This design was run with a modified .lib file in place of the original IHP SG13G2 PDK's. Gate delays, capacitances and power were changed (see the excerpt below), so these are not the results of the original IHP SG13G2. The PDK's .lef, .gds and wire RC files are unchanged.

===== config.mk =====
export PLATFORM = ihp-sg13g2
export DESIGN_NAME = systolic_feeder
export DESIGN_NICKNAME = d
export VERILOG_FILES = /design/src/rtl/systolic_pkg.sv /design/src/rtl/feeder_skew_line.sv /design/src/rtl/systolic_feeder.sv
export SDC_FILE = /design/constraint.sdc
export NUM_CORES = 1
export LEC_CHECK = 0
export ABC_AREA = 1
export ABC_CLOCK_PERIOD_IN_PS = 3350
export BUFFER_PORTS_ARGS = -buffer_cell sg13g2_buf_2
export CAP_MARGIN = 30
export CORE_UTILIZATION = 57
export CTS_CLUSTER_SIZE = 4
export DETAILED_ROUTE_END_ITERATION = 8
export HOLD_SLACK_MARGIN = 0.05
export LIB_FILES = /design/modified/sg13g2_stdcell_typ_1p20V_25C.lib
export PLACE_DENSITY = 0.87
export SLEW_MARGIN = 5
export SYNTH_ARGS = -nofsm -noshare
export SYNTH_HDL_FRONTEND = slang
export SYNTH_HIERARCHICAL = 1
export SYNTH_SLANG_ARGS = --single-unit

===== constraint.sdc =====
create_clock -name clock -period 3.35 [get_ports clock]
set_input_delay 0.67 -clock clock [delete_from_list [all_inputs] [get_ports clock]]
set_output_delay 0.67 -clock clock [all_outputs]
set_load 0.1 [all_outputs]

===== src/rtl/systolic_pkg.sv =====
// Shared types and constants for the systolic array edge feeder.
package systolic_pkg;

    localparam int DEFAULT_N  = 4;
    localparam int DEFAULT_DW = 8;

    typedef enum logic [1:0] {
        IDLE   = 2'd0,
        WLOAD  = 2'd1,
        STREAM = 2'd2,
        DRAIN  = 2'd3
    } feeder_state_t;

    // Lowest bit of lane `lane` inside a packed N*DW vector.
    function automatic int lane_lsb(input int lane, input int dw);
        return lane * dw;
    endfunction

endpackage


===== src/rtl/feeder_skew_line.sv =====
// Fixed-depth shift register of {valid, data} tokens used to skew one array row.
module feeder_skew_line
    import systolic_pkg::*;
#(
    parameter int DEPTH = 1,
    parameter int DW    = DEFAULT_DW
) (
    input  logic          clock,
    input  logic          reset_n,
    input  logic          i_valid,
    input  logic [DW-1:0] i_data,
    output logic          o_valid,
    output logic [DW-1:0] o_data
);

    logic [DEPTH-1:0]         r_valid;
    logic [DEPTH-1:0][DW-1:0] r_data;

    // Bubbles shift exactly like real tokens, so every stage moves every cycle.
    always_ff @(posedge clock or negedge reset_n) begin
        if (!reset_n) begin
            r_valid <= '0;
            r_data  <= '0;
        end else begin
            r_valid[0] <= i_valid;
            r_data[0]  <= i_data;
            for (int k = 1; k < DEPTH; k++) begin
                r_valid[k] <= r_valid[k-1];
                r_data[k]  <= r_data[k-1];
            end
        end
    end

    assign o_valid = r_valid[DEPTH-1];
    assign o_data  = r_data[DEPTH-1];

endmodule


===== src/rtl/systolic_feeder.sv =====
// Edge driver for an N x N systolic array: loads the weight chain, then streams
// activations with a per-row skew so partial sums meet on the diagonal wavefront.
module systolic_feeder
    import systolic_pkg::*;
#(
    parameter int N  = DEFAULT_N,
    parameter int DW = DEFAULT_DW
) (
    input  logic            clock,
    input  logic            reset_n,
    input  logic            load_start,
    input  logic            stream_start,
    input  logic            in_valid,
    output logic            in_ready,
    input  logic [N*DW-1:0] in_data,
    input  logic            in_last,
    output logic [N*DW-1:0] win,
    output logic [N-1:0]    wwrite,
    output logic [N*DW-1:0] datain,
    output logic [N-1:0]    active,
    output logic            busy,
    output logic            done
);

    localparam int CW = (N > 1) ? $clog2(N) : 1;

    feeder_state_t   r_state;
    logic [CW-1:0]   r_cnt;
    logic            r_in_ready;
    logic            r_busy;
    logic            r_done;
    logic [N-1:0]    r_wwrite;
    logic [N*DW-1:0] r_win;

    logic            w_accept;
    logic            w_tok_valid;
    logic [N*DW-1:0] w_tok_data;

    assign w_accept    = in_valid && r_in_ready;
    assign w_tok_valid = (r_state == STREAM) && w_accept;
    assign w_tok_data  = w_tok_valid ? in_data : '0;

    // Handshake and status outputs are registered alongside the next state so
    // nothing downstream sees a combinational path from in_valid.
    always_ff @(posedge clock or negedge reset_n) begin
        if (!reset_n) begin
            r_state    <= IDLE;
            r_cnt      <= '0;
            r_in_ready <= 1'b0;
            r_busy     <= 1'b0;
            r_done     <= 1'b0;
            r_wwrite   <= '0;
            r_win      <= '0;
        end else begin
            r_done   <= 1'b0;
            r_wwrite <= '0;
            case (r_state)
                IDLE: begin
                    if (load_start) begin
                        r_state    <= WLOAD;
                        r_cnt      <= '0;
                        r_in_ready <= 1'b1;
                        r_busy     <= 1'b1;
                    end else if (stream_start) begin
                        r_state    <= STREAM;
                        r_in_ready <= 1'b1;
                        r_busy     <= 1'b1;
                    end
                end
                WLOAD: begin
                    if (w_accept) begin
                        r_win    <= in_data;
                        r_wwrite <= '1;
                        if (r_cnt == CW'(N - 1)) begin
                            r_state    <= IDLE;
                            r_cnt      <= '0;
                            r_in_ready <= 1'b0;
                            r_busy     <= 1'b0;
                            r_done     <= 1'b1;
                        end else begin
                            r_cnt <= r_cnt + 1'b1;
                        end
                    end
                end
                STREAM: begin
                    if (w_accept && in_last) begin
                        r_in_ready <= 1'b0;
                        if (N > 1) begin
                            r_state <= DRAIN;
                            r_cnt   <= CW'(N - 2);
                        end else begin
                            r_state <= IDLE;
                            r_busy  <= 1'b0;
                            r_done  <= 1'b1;
                        end
                    end
                end
                DRAIN: begin
                    // Hold off until the last beat has reached the bottom row's output.
                    if (r_cnt == '0) begin
                        r_state <= IDLE;
                        r_busy  <= 1'b0;
                        r_done  <= 1'b1;
                    end else begin
                        r_cnt <= r_cnt - 1'b1;
                    end
                end
                default: begin
                    r_state    <= IDLE;
                    r_in_ready <= 1'b0;
                    r_busy     <= 1'b0;
                end
            endcase
        end
    end

    genvar i;
    generate
        for (i = 0; i < N; i++) begin : g_lane
            feeder_skew_line #(
                .DEPTH(i + 1),
                .DW   (DW)
            ) u_skew (
                .clock  (clock),
                .reset_n(reset_n),
                .i_valid(w_tok_valid),
                .i_data (w_tok_data[lane_lsb(i, DW) +: DW]),
                .o_valid(active[i]),
                .o_data (datain[lane_lsb(i, DW) +: DW])
            );
        end
    endgenerate

    assign in_ready = r_in_ready;
    assign busy     = r_busy;
    assign done     = r_done;
    assign wwrite   = r_wwrite;
    assign win      = r_win;

endmodule


===== ihp-sg13g2_excerpts/config.mk =====
# Some lines of ihp-sg13g2/config.mk
# A value set with ?= is a default, which the design's own settings replace.
export DONT_USE_CELLS += \
sg13g2_lgcp_1 \
sg13g2_sighold \
sg13g2_slgcp_1 \
sg13g2_dfrbp_2
export CORE_MARGIN ?= 17.5
export PLACE_DENSITY ?= 0.65
export MIN_ROUTING_LAYER    ?= Metal2
export MAX_ROUTING_LAYER    ?= Metal5

===== ihp-sg13g2_excerpts/tech.lef =====
# Some lines of ihp-sg13g2/lef/sg13g2_tech.lef
LAYER Metal1
  TYPE ROUTING ;
  DIRECTION HORIZONTAL ;
  PITCH 0.42 ;
  WIDTH 0.16 ;
END Metal1
LAYER Metal2
  TYPE ROUTING ;
  DIRECTION VERTICAL ;
  PITCH 0.48 ;
  WIDTH 0.20 ;
END Metal2
LAYER Metal3
  TYPE ROUTING ;
  DIRECTION HORIZONTAL ;
  PITCH 0.42 ;
  WIDTH 0.20 ;
END Metal3
LAYER Metal4
  TYPE ROUTING ;
  DIRECTION VERTICAL ;
  PITCH 0.48 ;
  WIDTH 0.20 ;
END Metal4
LAYER Metal5
  TYPE ROUTING ;
  DIRECTION HORIZONTAL ;
  PITCH 0.42 ;
  WIDTH 0.20 ;
END Metal5
# Some lines of ihp-sg13g2/lef/sg13g2_stdcell.lef
SITE CoreSite
  CLASS CORE ;
  SIZE 0.48 BY 3.78 ;
END CoreSite

===== ihp-sg13g2_excerpts/setRC.tcl =====
# Some lines of ihp-sg13g2/setRC.tcl
# kohm/um and pF/um, for estimates until the routed wires are extracted.
set_layer_rc -layer Metal2 -resistance 2.53519E-03 -capacitance 1.69121E-04
set_layer_rc -layer Metal3 -resistance 1.54329E-03 -capacitance 1.82832E-04
set_layer_rc -layer Metal4 -resistance 6.31424E-04 -capacitance 1.66454E-04
set_layer_rc -layer Metal5 -resistance 6.84051E-04 -capacitance 8.57431E-05
set_wire_rc -signal -resistance 2.07259E-03 -capacitance 1.73072E-04
set_wire_rc -clock -resistance 2.48603E-03 -capacitance 1.44812E-04

===== ihp-sg13g2_excerpts/modified/cells.lib =====
/* Modified .lib (not the original IHP SG13G2 values) */
/* An excerpt, not the whole library; the values are the modified ones that the flow read. Cells:
   for some kinds of gate, the type with the most instances after synthesis of run 1. Some cells of
   the worst setup path after layout of run 1 are included. Some of that path's arcs have their
   delay table, with only the index points near the path's slews and loads. Further tables are
   examples, with their first few index points only. Other cells, attributes and tables are omitted.
   */
/* /design/modified/sg13g2_stdcell_typ_1p20V_25C.lib (modified) */
library (sg13g2_stdcell_typ_1p20V_25C) {
  delay_model : table_lookup;
  capacitive_load_unit (1,pf);
  leakage_power_unit : "1pW";
  time_unit : "1ns";
  voltage_unit : "1V";
  nom_voltage : 1.2;
  power_lut_template (POWER_7x7ds1) {
    variable_1 : input_transition_time;
    variable_2 : total_output_net_capacitance;
  }
  lu_table_template (TIMING_DELAY_7x7ds1) {
    variable_1 : input_net_transition;
    variable_2 : total_output_net_capacitance;
  }
  power_lut_template (passive_POWER_7x1ds1) {
    variable_1 : input_transition_time;
  }
  cell (sg13g2_a21oi_1) {
    area : 9.072;
    cell_leakage_power : 84.713;
    pin (Y) {
      direction : "output";
      function : "!((A1*A2)+B1)";
      timing () {
        related_pin : "A1";
        timing_sense : negative_unate;
        timing_type : combinational;
        cell_rise (TIMING_DELAY_7x7ds1) {
          index_1 ("0.0186, 0.0966");
          index_2 ("0.001, 0.0234, 0.039");
          values ( \
            "0.0567613, 0.216231, 0.325171", \
            "0.0879038, 0.255506, 0.364959" \
          );
        }
      }
      internal_power () {
        related_pin : "B1";
        rise_power (POWER_7x7ds1) {
          index_1 ("0.0186, 0.0966");
          index_2 ("0.001, 0.0234");
          values ( \
            "0.00200635, 0.00240666", \
            "0.00195317, 0.00218401" \
          );
        }
      }
    }
    pin (A1) {
      direction : "input";
      capacitance : 0.00289336;
    }
    pin (A2) {
      direction : "input";
      capacitance : 0.00292751;
    }
    pin (B1) {
      direction : "input";
      capacitance : 0.00276316;
    }
  }
  cell (sg13g2_buf_1) {
    area : 7.2576;
    cell_leakage_power : 129.071;
    pin (X) {
      direction : "output";
      function : "A";
    }
    pin (A) {
      direction : "input";
      capacitance : 0.0024671;
    }
  }
  cell (sg13g2_buf_2) {
    area : 9.072;
    pin (X) {
      direction : "output";
      function : "A";
      timing () {
        related_pin : "A";
        timing_sense : positive_unate;
        timing_type : combinational;
        cell_rise (TIMING_DELAY_7x7ds1) {
          index_1 ("0.0186, 0.0966");
          index_2 ("0.078, 0.1296");
          values ( \
            "0.231155, 0.329008", \
            "0.283478, 0.381264" \
          );
        }
      }
    }
    pin (A) {
      direction : "input";
      capacitance : 0.00285499;
    }
  }
  cell (sg13g2_dfrbpq_1) {
    area : 48.9888;
    cell_leakage_power : 556.462;
    pin (Q) {
      direction : "output";
      function : "IQ";
      timing () {
        related_pin : "CLK";
        timing_sense : non_unate;
        timing_type : rising_edge;
        cell_rise (TIMING_DELAY_7x7ds1) {
          index_1 ("0.0186, 0.0966");
          index_2 ("0.001, 0.0234, 0.039");
          values ( \
            "0.173506, 0.245927, 0.294008", \
            "0.21521, 0.288269, 0.336479" \
          );
        }
      }
    }
    pin (CLK) {
      direction : "input";
      capacitance : 0.00335131;
      internal_power () {
        rise_power (passive_POWER_7x1ds1) {
          index_1 ("0.0186, 0.0966, 0.174");
          values ( \
            "0.00972118, 0.00938124, 0.00940447" \
          );
        }
      }
    }
    pin (D) {
      direction : "input";
      capacitance : 0.00171774;
    }
    pin (RESET_B) {
      direction : "input";
      capacitance : 0.00615486;
    }
    ff (IQ,IQN) {
      clear : "RESET_B'";
      clocked_on : "CLK";
      next_state : "D";
    }
  }
  cell (sg13g2_inv_1) {
    area : 5.4432;
    cell_leakage_power : 63.6332;
    pin (Y) {
      direction : "output";
      function : "!(A)";
      timing () {
        related_pin : "A";
        timing_sense : negative_unate;
        timing_type : combinational;
        cell_rise (TIMING_DELAY_7x7ds1) {
          index_1 ("0.0186, 0.0966");
          index_2 ("0.001, 0.0234");
          values ( \
            "0.0248833, 0.102725", \
            "0.0481984, 0.154129" \
          );
        }
      }
    }
    pin (A) {
      direction : "input";
      capacitance : 0.00321154;
    }
  }
  cell (sg13g2_nand2_1) {
    area : 7.2576;
    cell_leakage_power : 116.994;
    pin (Y) {
      direction : "output";
      function : "!(A*B)";
      timing () {
        related_pin : "A";
        timing_sense : negative_unate;
        timing_type : combinational;
        cell_rise (TIMING_DELAY_7x7ds1) {
          index_1 ("0.0186, 0.0966");
          index_2 ("0.001, 0.0234");
          values ( \
            "0.0347585, 0.132896", \
            "0.0668696, 0.198155" \
          );
        }
      }
    }
    pin (A) {
      direction : "input";
      capacitance : 0.00331882;
    }
    pin (B) {
      direction : "input";
      capacitance : 0.00342484;
    }
  }
  cell (sg13g2_nor2_1) {
    area : 7.2576;
    cell_leakage_power : 65.5096;
    pin (Y) {
      direction : "output";
      function : "!(A+B)";
      timing () {
        related_pin : "A";
        timing_sense : negative_unate;
        timing_type : combinational;
        cell_rise (TIMING_DELAY_7x7ds1) {
          index_1 ("0.0186, 0.0966");
          index_2 ("0.001, 0.0234");
          values ( \
            "0.0696335, 0.287042", \
            "0.108914, 0.338706" \
          );
        }
      }
      internal_power () {
        related_pin : "B";
        rise_power (POWER_7x7ds1) {
          index_1 ("0.0186, 0.0966");
          index_2 ("0.001, 0.0234");
          values ( \
            "0.00156733, 0.00186049", \
            "0.0015088, 0.00168276" \
          );
        }
      }
    }
    pin (A) {
      direction : "input";
      capacitance : 0.00380085;
    }
    pin (B) {
      direction : "input";
      capacitance : 0.00364882;
    }
  }
  cell (sg13g2_xnor2_1) {
    area : 14.5152;
    cell_leakage_power : 196.715;
    pin (Y) {
      direction : "output";
      function : "!(A^B)";
      timing () {
        related_pin : "A";
        timing_sense : non_unate;
        timing_type : combinational;
        cell_rise (TIMING_DELAY_7x7ds1) {
          index_1 ("0.0186, 0.0966, 0.174");
          index_2 ("0.001, 0.0234, 0.039");
          values ( \
            "0.0598357, 0.205057, 0.303982", \
            "0.0901316, 0.240441, 0.339767", \
            "0.108952, 0.271004, 0.371187" \
          );
        }
      }
    }
    pin (A) {
      direction : "input";
      capacitance : 0.00719589;
    }
    pin (B) {
      direction : "input";
      capacitance : 0.00651304;
    }
  }
}

The following results are with the modified .lib, not the original.
Cells and area after synthesis of run 1, for the excerpt's cell types:

Cells by type
* dfrbpq_1: count 130, area of all instances 6368.5 um^2
* nor2_1: count 66, area of all instances 479.0 um^2
* inv_1: count 49, area of all instances 266.7 um^2
* a21oi_1: count 43, area of all instances 390.1 um^2
* buf_1: count 27, area of all instances 196.0 um^2
* nand2_1: count 11, area of all instances 79.8 um^2
* buf_2: count 5, area of all instances 45.4 um^2
* xnor2_1: count 2, area of all instances 29.0 um^2
* other types (10): count 24, area of all instances 339.2 um^2
* total: count 357, area of all instances 8193.8 um^2

Slew, load and delay along the final worst setup path of run 1:

Loads are pin plus wire capacitance. Wire resistance can move a delay away from a plain table lookup.

* path type: register -> output
* launch clock arrival: 0.6151 ns

Arcs
* dfrbpq_1: pins CLK->Q, edge in and out rise->rise, input wire delay 0.0000 ns, slew at the input 0.0562 ns, fanout 3, load 0.0172 pF, cell delay 0.2461 ns, output arrival 0.8612 ns
* buf_2: pins A->X, edge in and out rise->rise, input wire delay 0.0002 ns, slew at the input 0.0864 ns, fanout 1, load 0.1024 pF, cell delay 0.3219 ns, output arrival 1.1833 ns

* arrival time: 1.1846 ns
* data required time: 2.6800 ns
* slack: 1.4954 ns

The following results are with the modified .lib, not the original.
==> results.json, run 1 <==
{
  "diodes": 0,
  "most-common-layout-cells": "130 x dfrbpq_1, 113 x buf_2, 66 x nor2_1",
  "clockBufferDepth": 3,
  "viasPerCell": 5.53,
  "r2r_cells": 6,
  "antenna_found_initial": 0,
  "fin_crit_ns": 1.85,
  "worstReg2RegStart": "r_state[1]",
  "place_congestion": 0.512,
  "yosysTopAreaCell": "dfrbpq_1",
  "switching_power_w": 0.00186,
  "finalMaxSlewViolations": 0,
  "yosys_register_bits": 130,
  "cts-root-buf": "buf_4",
  "core_um2": 14000,
  "vias": 2878,
  "drtIter0Drc": 136,
  "well_tap_count": 0,
  "clkLatencyLatePin_ns": 0.62,
  "cts_made_buffers": 49,
  "finalHoldViolCount": 0,
  "r2r_end": "g_lane[3].u_skew/r_data[1]",
  "wire_per_inst_um": 26.3,
  "grt_pass1_vias": 2960,
  "cts_tree": "done",
  "violations": "fanout limit",
  "critical_path_class": "reg2out",
  "wirelength_um": 13700,
  "pwr-share-comb_pct": 30.4,
  "min_path_type": "reg2reg",
  "ioPinCount": 113,
  "cts_setup_buffers": 0,
  "p_leak_nw": 303,
  "drive_above_1_share_pct": 33.3,
  "power_frac_clock_pct": 21.4,
  "drc": 0,
  "required_ns": 2.68,
  "post_cts_resize_count": 0,
  "final_util_pct": 71.2,
  "ys_seq_area_share_pct": 77.7,
  "cts_max_level": 5,
  "netlist.area_leader.share_pct": 77.7,
  "power.density_nw_per_um2": 501,
  "rows": 31,
  "synth_area_um2": 8190,
  "cp.depth": 1,
  "crit_buf_inv": 1,
  "grt_usage_pct": 7.87,
  "r2r_setup_slack_ns": 1.51,
  "yosysUniqueCellTypes": 18,
  "outcome": "complete, but fails checks",
  "maxSlewHeadroom_pct": 86.4,
  "finalCritPeriodShare_pct": 55.4,
  "p_sw_share_pct": 37.2,
  "worst_slew_pin_slew_ns": 0.340,
  "ant_nets": 0,
  "fmax_mhz": 539,
  "setup_viol": 0,
  "place_hpwl_um": 9810,
  "worstPathCellList": "buf_2",
  "synth.avg_cell_area_um2": 23.0,
  "cp-end-kind": "output pin",
  "nets": 558,
  "startpoint": "in_ready",
  "io_buffers": 112,
  "overflow": 0,
  "startpoint_type": "flop",
  "ys_warn_count": 7,
  "ir_drop_mv": 3.85,
  "cts.clk_slew.worst_paths_ns": 0.06,
  "die_w_um": 155,
  "setup.worst_path.end": "in_ready",
  "syn2layout_area_growth_pct": 21.7,
  "die_h_um": 155,
  "fin_setup_tns_ns": 0,
  "die_area_um2": 24000,
  "first_pass_iters": 4,
  "clock_sinks": 130,
  "cp.arrival_ns": 1.18,
  "path_max_fanout": 3,
  "cap_violations": 0,
  "fin_worst_skew_ns": 0.0103,
  "slowest_stage": "buf_2",
  "power_frac_seq_pct": 48.2,
  "syn_nets": 395,
  "holdBufCountCts": 0,
  "critPathTopFamily": "buffers and inverters",
  "grt_pass1_wl_um": 21100,
  "grt_max_degree": 17,
  "syn_inst": 357,
  "drv_fanout": 1,
  "rsz0062_at_grt": "false",
  "power.internal_w": 0.00314,
  "max_stage_delay_ns": 0.32,
  "start_util_pct": 58.5,
  "synthTopCellsByArea": "dfrbpq_1 78%, nor2_1 5.8%, a21oi_1 4.8%, inv_1 3.3%, buf_1 2.4%",
  "final_common_cell": "dfrbpq_1",
  "fill_cells": 592
}
-- sequential cells by signal, indices dropped and copies added, names as in the netlist --
signal,count
g_lane.u_skew/r_data,48
g_lane.u_skew/o_data,32
win,32
g_lane.u_skew/r_valid,9
r_cnt,2
r_state,2
busy,1
done,1
g_lane.u_skew/o_valid,1
in_ready,1
wwrite,1
-- per-layer routing --
layer | wire [µm] | global-route usage [%] | up-vias
Metal3 | 5500 | 11.3 | 46
Metal5 | 0 | 0 | -
Metal2 | 7910 | 21.3 | 1319
Metal4 | 272 | 0 | 0
Metal1 | - | - | 1513
-- logic make-up after synthesis --
group                  after synthesis  synth area share [%]
flip-flops                         130                  77.7
buffers and inverters               90                  8.24
AND/OR/NAND/NOR                     86                  7.99
AO/OA/AOI/OAI                       49                  5.69
XOR/XNOR                             2                 0.354
-- final cells by class --
type,instances,area [µm²],share of cell area [%]
Clock buffer,49,856,8.59
Clock inverter,2,10.9,0.109
Inverter,52,292,2.93
Multi-Input combinational cell,137,1150,11.5
Sequential cell,130,6370,63.9
Timing Repair Buffer,150,1290,13.0
-- how the worst min path moves through the flow --
stage,startpoint,cells past startpoint,endpoint
2_1_floorplan,g_lane[1].u_skew/r_data[0],0,g_lane[1].u_skew/o_data[0]
3_3_place_gp,g_lane[1].u_skew/r_data[7],0,g_lane[1].u_skew/o_data[7]
3_5_place_dp,g_lane[3].u_skew/r_data[16],0,g_lane[3].u_skew/o_data[0]
4_1_cts,g_lane[3].u_skew/r_data[22],0,g_lane[3].u_skew/o_data[6]
5_1_grt,g_lane[2].u_skew/r_data[3],0,g_lane[2].u_skew/r_data[11]
6_report,g_lane[2].u_skew/r_data[12],0,g_lane[2].u_skew/o_data[4]
-- synthesized netlist by cell type --
| master | count |
|---|---|
| buf_8 | 6 |
| a21oi_2 | 2 |
| buf_2 | 5 |
| nor2_2 | 4 |
| xnor2_1 | 2 |
| nor2_1 | 66 |
| inv_4 | 1 |
| nand3b_1 | 1 |
| a21o_1 | 2 |
| inv_2 | 2 |
| nand2_2 | 2 |
| a22oi_1 | 2 |
| a21oi_1 | 43 |
| dfrbpq_1 | 130 |
| inv_1 | 49 |
| nand3_1 | 2 |
| nand2_1 | 11 |
| buf_1 | 27 |
-- power by group through the flow --
stage	sequential (W)	clock (W)	combinational, W
after floorplan	0.00316	0	0.000487
after global placement	0.00242	0	0.00148
after detailed placement	0.00243	0	0.00152
after CTS	0.00241	0.00108	0.00153
after global routing	0.00243	0.00116	0.00159
final	0.00241	0.00107	0.00152
-- stage by stage --
stage / cell area, µm² / power, W / hold WS, ns / worst slack [ns] / std cells
floorplan: 8190 / 0.00365 / 0.206 / 1.59 / 357
global placement: 9100 / 0.00390 / 0.206 / 1.35 / 469
detailed placement: 9100 / 0.00395 / 0.206 / 1.19 / 469
CTS: 9970 / 0.00502 / 0.216 / 1.46 / 520
global route: 9970 / 0.00518 / 0.207 / 1.28 / 520
finish: 9970 / 0.00499 / 0.217 / 1.50 / 520
(Power assumes the default switching activity.)
==> run 2, diff against run 1 <==
--- a/config.mk
+++ b/config.mk
@@ -5,16 +5,16 @@
 export SDC_FILE = /design/constraint.sdc
 export NUM_CORES = 1
 export LEC_CHECK = 0
-export ABC_AREA = 1
-export ABC_CLOCK_PERIOD_IN_PS = 3350
+export ABC_AREA = 0
+export ABC_CLOCK_PERIOD_IN_PS = 1900
 export BUFFER_PORTS_ARGS = -buffer_cell sg13g2_buf_2
 export CAP_MARGIN = 30
-export CORE_UTILIZATION = 57
+export CORE_UTILIZATION = 52
 export CTS_CLUSTER_SIZE = 4
 export DETAILED_ROUTE_END_ITERATION = 8
 export HOLD_SLACK_MARGIN = 0.05
 export LIB_FILES = /design/modified/sg13g2_stdcell_typ_1p20V_25C.lib
-export PLACE_DENSITY = 0.87
+export PLACE_DENSITY = 0.81
 export SLEW_MARGIN = 5
 export SYNTH_ARGS = -nofsm -noshare
 export SYNTH_HDL_FRONTEND = slang
==> constraint.sdc (replaced) <==
create_clock -name clock -period 1.9 [get_ports clock]
set_input_delay 0.38 -clock clock [delete_from_list [all_inputs] [get_ports clock]]
set_output_delay 0.38 -clock clock [all_outputs]
set_load 0.1 [all_outputs]
The following results are with the modified .lib, not the original.
==> run 2 against run 1 <==
The run still ends with fanout limit unresolved. Utilization decreased by 0.43 points. Critical path depth grew 4. Cell count is 6.9% lower. Sequential cell count unchanged. Sequential power up 65%. Critical path type is now reg2reg. Worst hold slack lost 0.12 ns.
==> results.json, run 2 <==
{
  "cts-root-buf": "buf_4",
  "yosysMostFrequentCell": "dfrbpq_1",
  "worst_slew_pin_slew_ns": 0.381,
  "rows": 32,
  "ys_seq_area_share_pct": 79.7,
  "drv_fanout": 1,
  "yosysTopAreaCell": "dfrbpq_1",
  "wl_metal3_um": 4810,
  "setup_viol": 0,
  "fin_setup_tns_ns": 0,
  "ioPinCount": 113,
  "critical_path_class": "reg2reg",
  "yosys_most_used_dff": "dfrbpq_1",
  "ant_nets": 0,
  "die_w_um": 159,
  "place_hpwl_um": 9390,
  "cts.clk_slew.worst_paths_ns": 0.05,
  "post_cts_resize_count": 0,
  "setup_ws_ns": 0.311,
  "cts_max_level": 5,
  "min_path_type": "in2reg",
  "regMostFlops": "g_lane.u_skew/r_data",
  "yosys_register_bits": 130,
  "grt_pass1_vias": 2810,
  "fin_worst_skew_ns": 0.0123,
  "drtIter0Drc": 123,
  "synthTopCellsByArea": "dfrbpq_1 80%, mux2_1 6.8%, and2_1 3.6%, buf_1 2.8%, buf_8 0.89%",
  "final_common_cell": "dfrbpq_1",
  "post-place-ws_ns": 0.120,
  "fin_crit_ns": 1.59,
  "viasPerCell": 5.47,
  "grt_usage_pct": 7.41,
  "grt_max_degree": 17,
  "clockBufferDepth": 3,
  "outcome": "complete, but fails checks",
  "grt_pass1_wl_um": 21100,
  "drive_above_1_share_pct": 37.2,
  "wirelength_um": 13700,
  "finalCritPeriodShare_pct": 83.6,
  "overflow": 0,
  "io_buffers": 112,
  "power.density_nw_per_um2": 790,
  "clock_sinks": 130,
  "vias": 2648,
  "required_ns": 2.39,
  "nets": 521,
  "die_h_um": 159,
  "fmax_mhz": 629,
  "die_area_um2": 25300,
  "synth_area_um2": 7990,
  "first_pass_iters": 4,
  "antenna_found_initial": 0,
  "maxSlewHeadroom_pct": 84.8,
  "netlist.area_leader.share_pct": 79.7,
  "metal2_length_um": 8800,
  "finalMaxSlewViolations": 0,
  "drc": 0,
  "synth.avg_cell_area_um2": 28.9,
  "yosysUniqueCellTypes": 22,
  "place_congestion": 0.491,
  "p_leak_nw": 345,
  "wl_metal4_um": 123,
  "well_tap_count": 0,
  "diodes": 0,
  "clkLatencyLatePin_ns": 0.63,
  "cp.arrival_ns": 2.08,
  "ys_warn_count": 7,
  "path_max_fanout": 8,
  "syn_inst": 277,
  "cts_tree": "done",
  "finalHoldViolCount": 0,
  "largest_register_ffs": 48,
  "rsz0062_at_grt": "false",
  "cts_made_buffers": 49,
  "violations": "fanout limit",
  "most-common-layout-cells": "129 x dfrbpq_1, 116 x buf_2, 36 x buf_1",
  "cp-end-kind": "flop",
  "fill_cells": 595,
  "wire_per_inst_um": 28.4,
  "ir_drop_mv": 8.66,
  "syn_nets": 315,
  "core_um2": 14900,
  "synthTopCellsByCount": "130 x dfrbpq_1, 32 x and2_1, 31 x buf_1, 30 x mux2_1",
  "start_util_pct": 53.6,
  "cap_violations": 0,
  "startpoint_type": "flop",
  "syn2layout_area_growth_pct": 32.1
}
==> run 2: cell count changes after synthesis, sizes merged, moves of 3 or more <==
cell | before | now
mux2 | 0 | 33
a21oi | 45 | 5
inv | 52 | 6
buf | 38 | 35
nand3 | 2 | 6
and2 | 0 | 32
nor2 | 70 | 4
nand2 | 13 | 7
o21ai | 0 | 6
==> run 2: cell type report <==
class | count | area (µm²) | area share (%)
Inverter | 6 | 32.7 | 0.309
Sequential cell | 130 | 6370 | 60.3
Clock inverter | 2 | 10.9 | 0.103
Multi-Input combinational cell | 106 | 1290 | 12.2
Timing Repair Buffer | 190 | 1990 | 18.9
Clock buffer | 50 | 864 | 8.18
==> run 2: worst max-delay path: stages, from the launching register on <==
cell and delay (ns):
dfrbpq_1 0.32, inv_1 0.20, nor3_2 0.30, buf_1 0.23, buf_8 0.16, mux2_2 0.24
==> run 2: power by group <==
part | switching (W) | internal, W
sequential | 0.000192 | 0.00378
combinational | 0.00187 | 0.000607
clock | 0.000831 | 0.00107
total | 0.00289 | 0.00545
==> run 2: repair_timing <==
item,in CTS,in global routing
hold buffers,32,0
endpoints found under the hold margin,63,0
setup buffers,0,0
==> run 2: final timing paths <==
path / slack (ns) / endpoint / cells after the start / startpoint
max: 0.31 / win[20] / 5 / r_state[0]
min: 0.1 / r_cnt[1] / 3 / in_last
max reg2reg: 0.31 / win[20] / 5 / r_state[0]
min reg2reg: 0.21 / g_lane[3].u_skew/r_data[19] / 0 / g_lane[3].u_skew/r_data[11]
max in group asynchronous: 0.87 / g_lane[1].u_skew/o_data[3] / 4 / reset_n
min in group asynchronous: 0.12 / g_lane[2].u_skew/r_valid[1] / 1 / reset_n
==> run 2: logic make-up after synthesis <==
family	Yosys count	synth area share, %
buf+inv	41	4.22
mux	33	7.56
compound gates	16	2.00
flops	130	79.7
simple gates	57	6.56
==> run 2: layer usage <==
metal | track usage [%] | part of all wire, %
Metal4 | 0 | 0.90
Metal5 | 0 | 0
Metal3 | 9.21 | 35
Metal2 | 22.0 | 64
==> run 2: through the flow <==
stage               hold slack, ns  total power [W]  instances  utilization, %  instance area (µm²)
global route                0.0698          0.00863        484            70.8                10600
finish                      0.0955          0.00834        484            70.8                10600
CTS                         0.0793          0.00834        484            70.8                10600
global placement             0.206          0.00640        399            61.4                 9160
detailed placement           0.206          0.00645        400            61.4                 9160
floorplan                    0.206          0.00592        277               -                 8000
==> run 3, diff against run 2 <==
--- a/config.mk
+++ b/config.mk
@@ -6,15 +6,15 @@
 export NUM_CORES = 1
 export LEC_CHECK = 0
 export ABC_AREA = 0
-export ABC_CLOCK_PERIOD_IN_PS = 1900
+export ABC_CLOCK_PERIOD_IN_PS = 1300
 export BUFFER_PORTS_ARGS = -buffer_cell sg13g2_buf_2
 export CAP_MARGIN = 30
-export CORE_UTILIZATION = 52
+export CORE_UTILIZATION = 47
 export CTS_CLUSTER_SIZE = 4
 export DETAILED_ROUTE_END_ITERATION = 8
 export HOLD_SLACK_MARGIN = 0.05
 export LIB_FILES = /design/modified/sg13g2_stdcell_typ_1p20V_25C.lib
-export PLACE_DENSITY = 0.81
+export PLACE_DENSITY = 0.77
 export SLEW_MARGIN = 5
 export SYNTH_ARGS = -nofsm -noshare
 export SYNTH_HDL_FRONTEND = slang
==> constraint.sdc (replaced) <==
create_clock -name clock -period 1.3 [get_ports clock]
set_input_delay 0.26 -clock clock [delete_from_list [all_inputs] [get_ports clock]]
set_output_delay 0.26 -clock clock [all_outputs]
set_load 0.1 [all_outputs]
The following results are with the modified .lib, not the original.
==> run 3 against run 2 <==
The run ends with fanout limit, setup timing unresolved. Non-clock buffer count increased by 43. Critical path type unchanged. First-iteration DRC count increased by 1.6%. Wire length increased by 15%. Largest cell class unchanged. Critical endpoint is now g_lane[2].u_skew/r_data[1]. Register-to-register slack got worse by 0.48 ns.
==> results.json, run 3 (synthesis gave the netlist of run 2 again) <==
{
  "r2r_setup_slack_ns": -0.17,
  "vias": 2837,
  "setup_viol": 70,
  "instances_no_fill": 527,
  "worst_slew_pin_slew_ns": 0.322,
  "wirelength_um": 15800,
  "drtIter0Drc": 125,
  "place_congestion": 0.529,
  "antenna_found_initial": 0,
  "finalHoldViolCount": 0,
  "cts.clk_slew.worst_paths_ns": 0.06,
  "grt_max_degree": 17,
  "clockBufferDepth": 3,
  "io_buffers": 112,
  "required_ns": 1.76,
  "drive_above_1_share_pct": 52.4,
  "cap_violations": 0,
  "clkLatencyLatePin_ns": 0.62,
  "startpoint_type": "flop",
  "regMostFlops": "g_lane.u_skew/r_data",
  "fin_crit_ns": 1.47,
  "finalMaxSlewViolations": 0,
  "syn2layout_area_growth_pct": 66.1,
  "grt_pass1_vias": 2926,
  "fmax_mhz": 681,
  "most-common-layout-cells": "76 x buf_8, 69 x dfrbpq_2, 61 x dfrbpq_1",
  "stdcell_area_um2": 13300,
  "critical_path_class": "reg2reg",
  "clock_sinks": 130,
  "grt_pass1_wl_um": 21600,
  "finalCritPeriodShare_pct": 113,
  "violations": "fanout limit, setup timing",
  "fill_cells": 500,
  "placed_cells": 407,
  "drc": 0,
  "cts_tree": "done",
  "diodes": 0,
  "overflow": 0,
  "grt_usage_pct": 7.28,
  "fin_worst_skew_ns": 0.0148,
  "p_leak_nw": 409,
  "power.density_nw_per_um2": 1070,
  "cts-root-buf": "buf_4",
  "first_pass_iters": 4,
  "drv_fanout": 1,
  "final_common_cell": "buf_8",
  "cts_made_buffers": 49,
  "ir_drop_mv": 13.7,
  "wl_metal3_um": 5260,
  "core_um2": 16700,
  "wire_per_inst_um": 29.9,
  "maxSlewHeadroom_pct": 87.2,
  "viasPerCell": 5.38,
  "start_util_pct": 47.8,
  "die_h_um": 165,
  "rows": 34,
  "largest_register_ffs": 48,
  "cp-end-kind": "flop",
  "dpl_cell_area_um2": 9290,
  "cp.arrival_ns": 1.93,
  "rsz0062_at_grt": "true",
  "metal2_length_um": 10400,
  "ioPinCount": 113,
  "die_w_um": 165,
  "wl_metal4_um": 115,
  "min_path_type": "in2reg",
  "path_max_fanout": 8,
  "outcome": "complete, but fails checks",
  "place_hpwl_um": 8910,
  "setup_ws_ns": -0.168,
  "nets": 564,
  "die_area_um2": 27400,
  "ant_nets": 0,
  "well_tap_count": 0,
  "cts_max_level": 5
}
-- run 3: cell types whose count changed in the layout (fill, tap and decap cells not counted) --
| cell | previous run | this run |
|---|---|---|
| dfrbpq_1 | 129 | 61 |
| dfrbpq_2 | 1 | 69 |
| buf_2 | 116 | 50 |
| buf_8 | 23 | 76 |
| buf_16 | 0 | 39 |
| buf_1 | 36 | 47 |
| dlygate4sd3_1 | 32 | 36 |
| buf_4 | 33 | 35 |
-- run 3: final timing paths --
| path | to | cells past startpoint | from |
|---|---|---|---|
| worst max-delay path | g_lane[2].u_skew/r_data[1] | 6 | in_ready |
| worst min-delay path | r_state[0] | 5 | in_valid |
| worst max register to register | g_lane[2].u_skew/r_data[1] | 6 | in_ready |
| worst min register to register | g_lane[3].u_skew/r_data[11] | 0 | g_lane[3].u_skew/r_data[3] |
| max in group asynchronous | g_lane[2].u_skew/r_data[1] | 4 | reset_n |
| min in group asynchronous | g_lane[1].u_skew/r_data[7] | 2 | reset_n |
-- run 3: what timing repair did --
action | 4_1_cts | 5_1_grt
pin swaps | 2 | 6
hold endpoints to repair | 68 | 0
setup endpoints to repair | 118 | 139
gates resized for setup | 202 | 83
setup buffers | 5 | 27
hold buffers | 36 | 0
-- run 3: per-layer routing --
metal	global-route usage [%]	vias up	share of wire [%]
Metal5	0	-	0
Metal4	0	0	0.73
Metal3	9.17	30	33
Metal2	21.3	1304	66
Metal1	-	1503	-
-- run 3: cell type report --
cell class / count / area, µm² / share of cell area (%)
timing repair buffer: 233 / 4590 / 34.6
sequential: 130 / 6490 / 48.9
inverter: 6 / 32.7 / 0.246
clock inverter: 2 / 10.9 / 0.0820
clock buffer: 50 / 864 / 6.50
multi-input combinational: 106 / 1290 / 9.70
-- run 3: critical path, stage by stage (launching register included) --
cell      delay (ns)
dfrbpq_2        0.24
nand2_2         0.09
buf_2           0.14
nor3_2          0.29
buf_8           0.24
buf_8           0.12
and2_1          0.19
-- run 3: metrics by stage --
stage	total power (W)	setup WS [ns]	util [%]	hold WS [ns]	setup TNS, ns
6_report	0.0143	-0.168	79.4	0.203	-7.42
4_1_cts	0.0133	-0.0699	72.5	0.202	-2.11
5_1_grt	0.0147	-0.234	79.4	0.197	-13.51
3_5_place_dp	0.00942	-0.281	55.6	0.206	-10.85
3_3_place_gp	0.00936	-0.222	55.6	0.206	-8.14
2_1_floorplan	0.00866	-0.508	-	0.206	-22.21
-- run 3: power by group --
group          internal, W  switching (W)  total [W]
Clock              0.00156        0.00123    0.00278
Sequential         0.00563       0.000533    0.00616
Combinational      0.00242        0.00291    0.00533
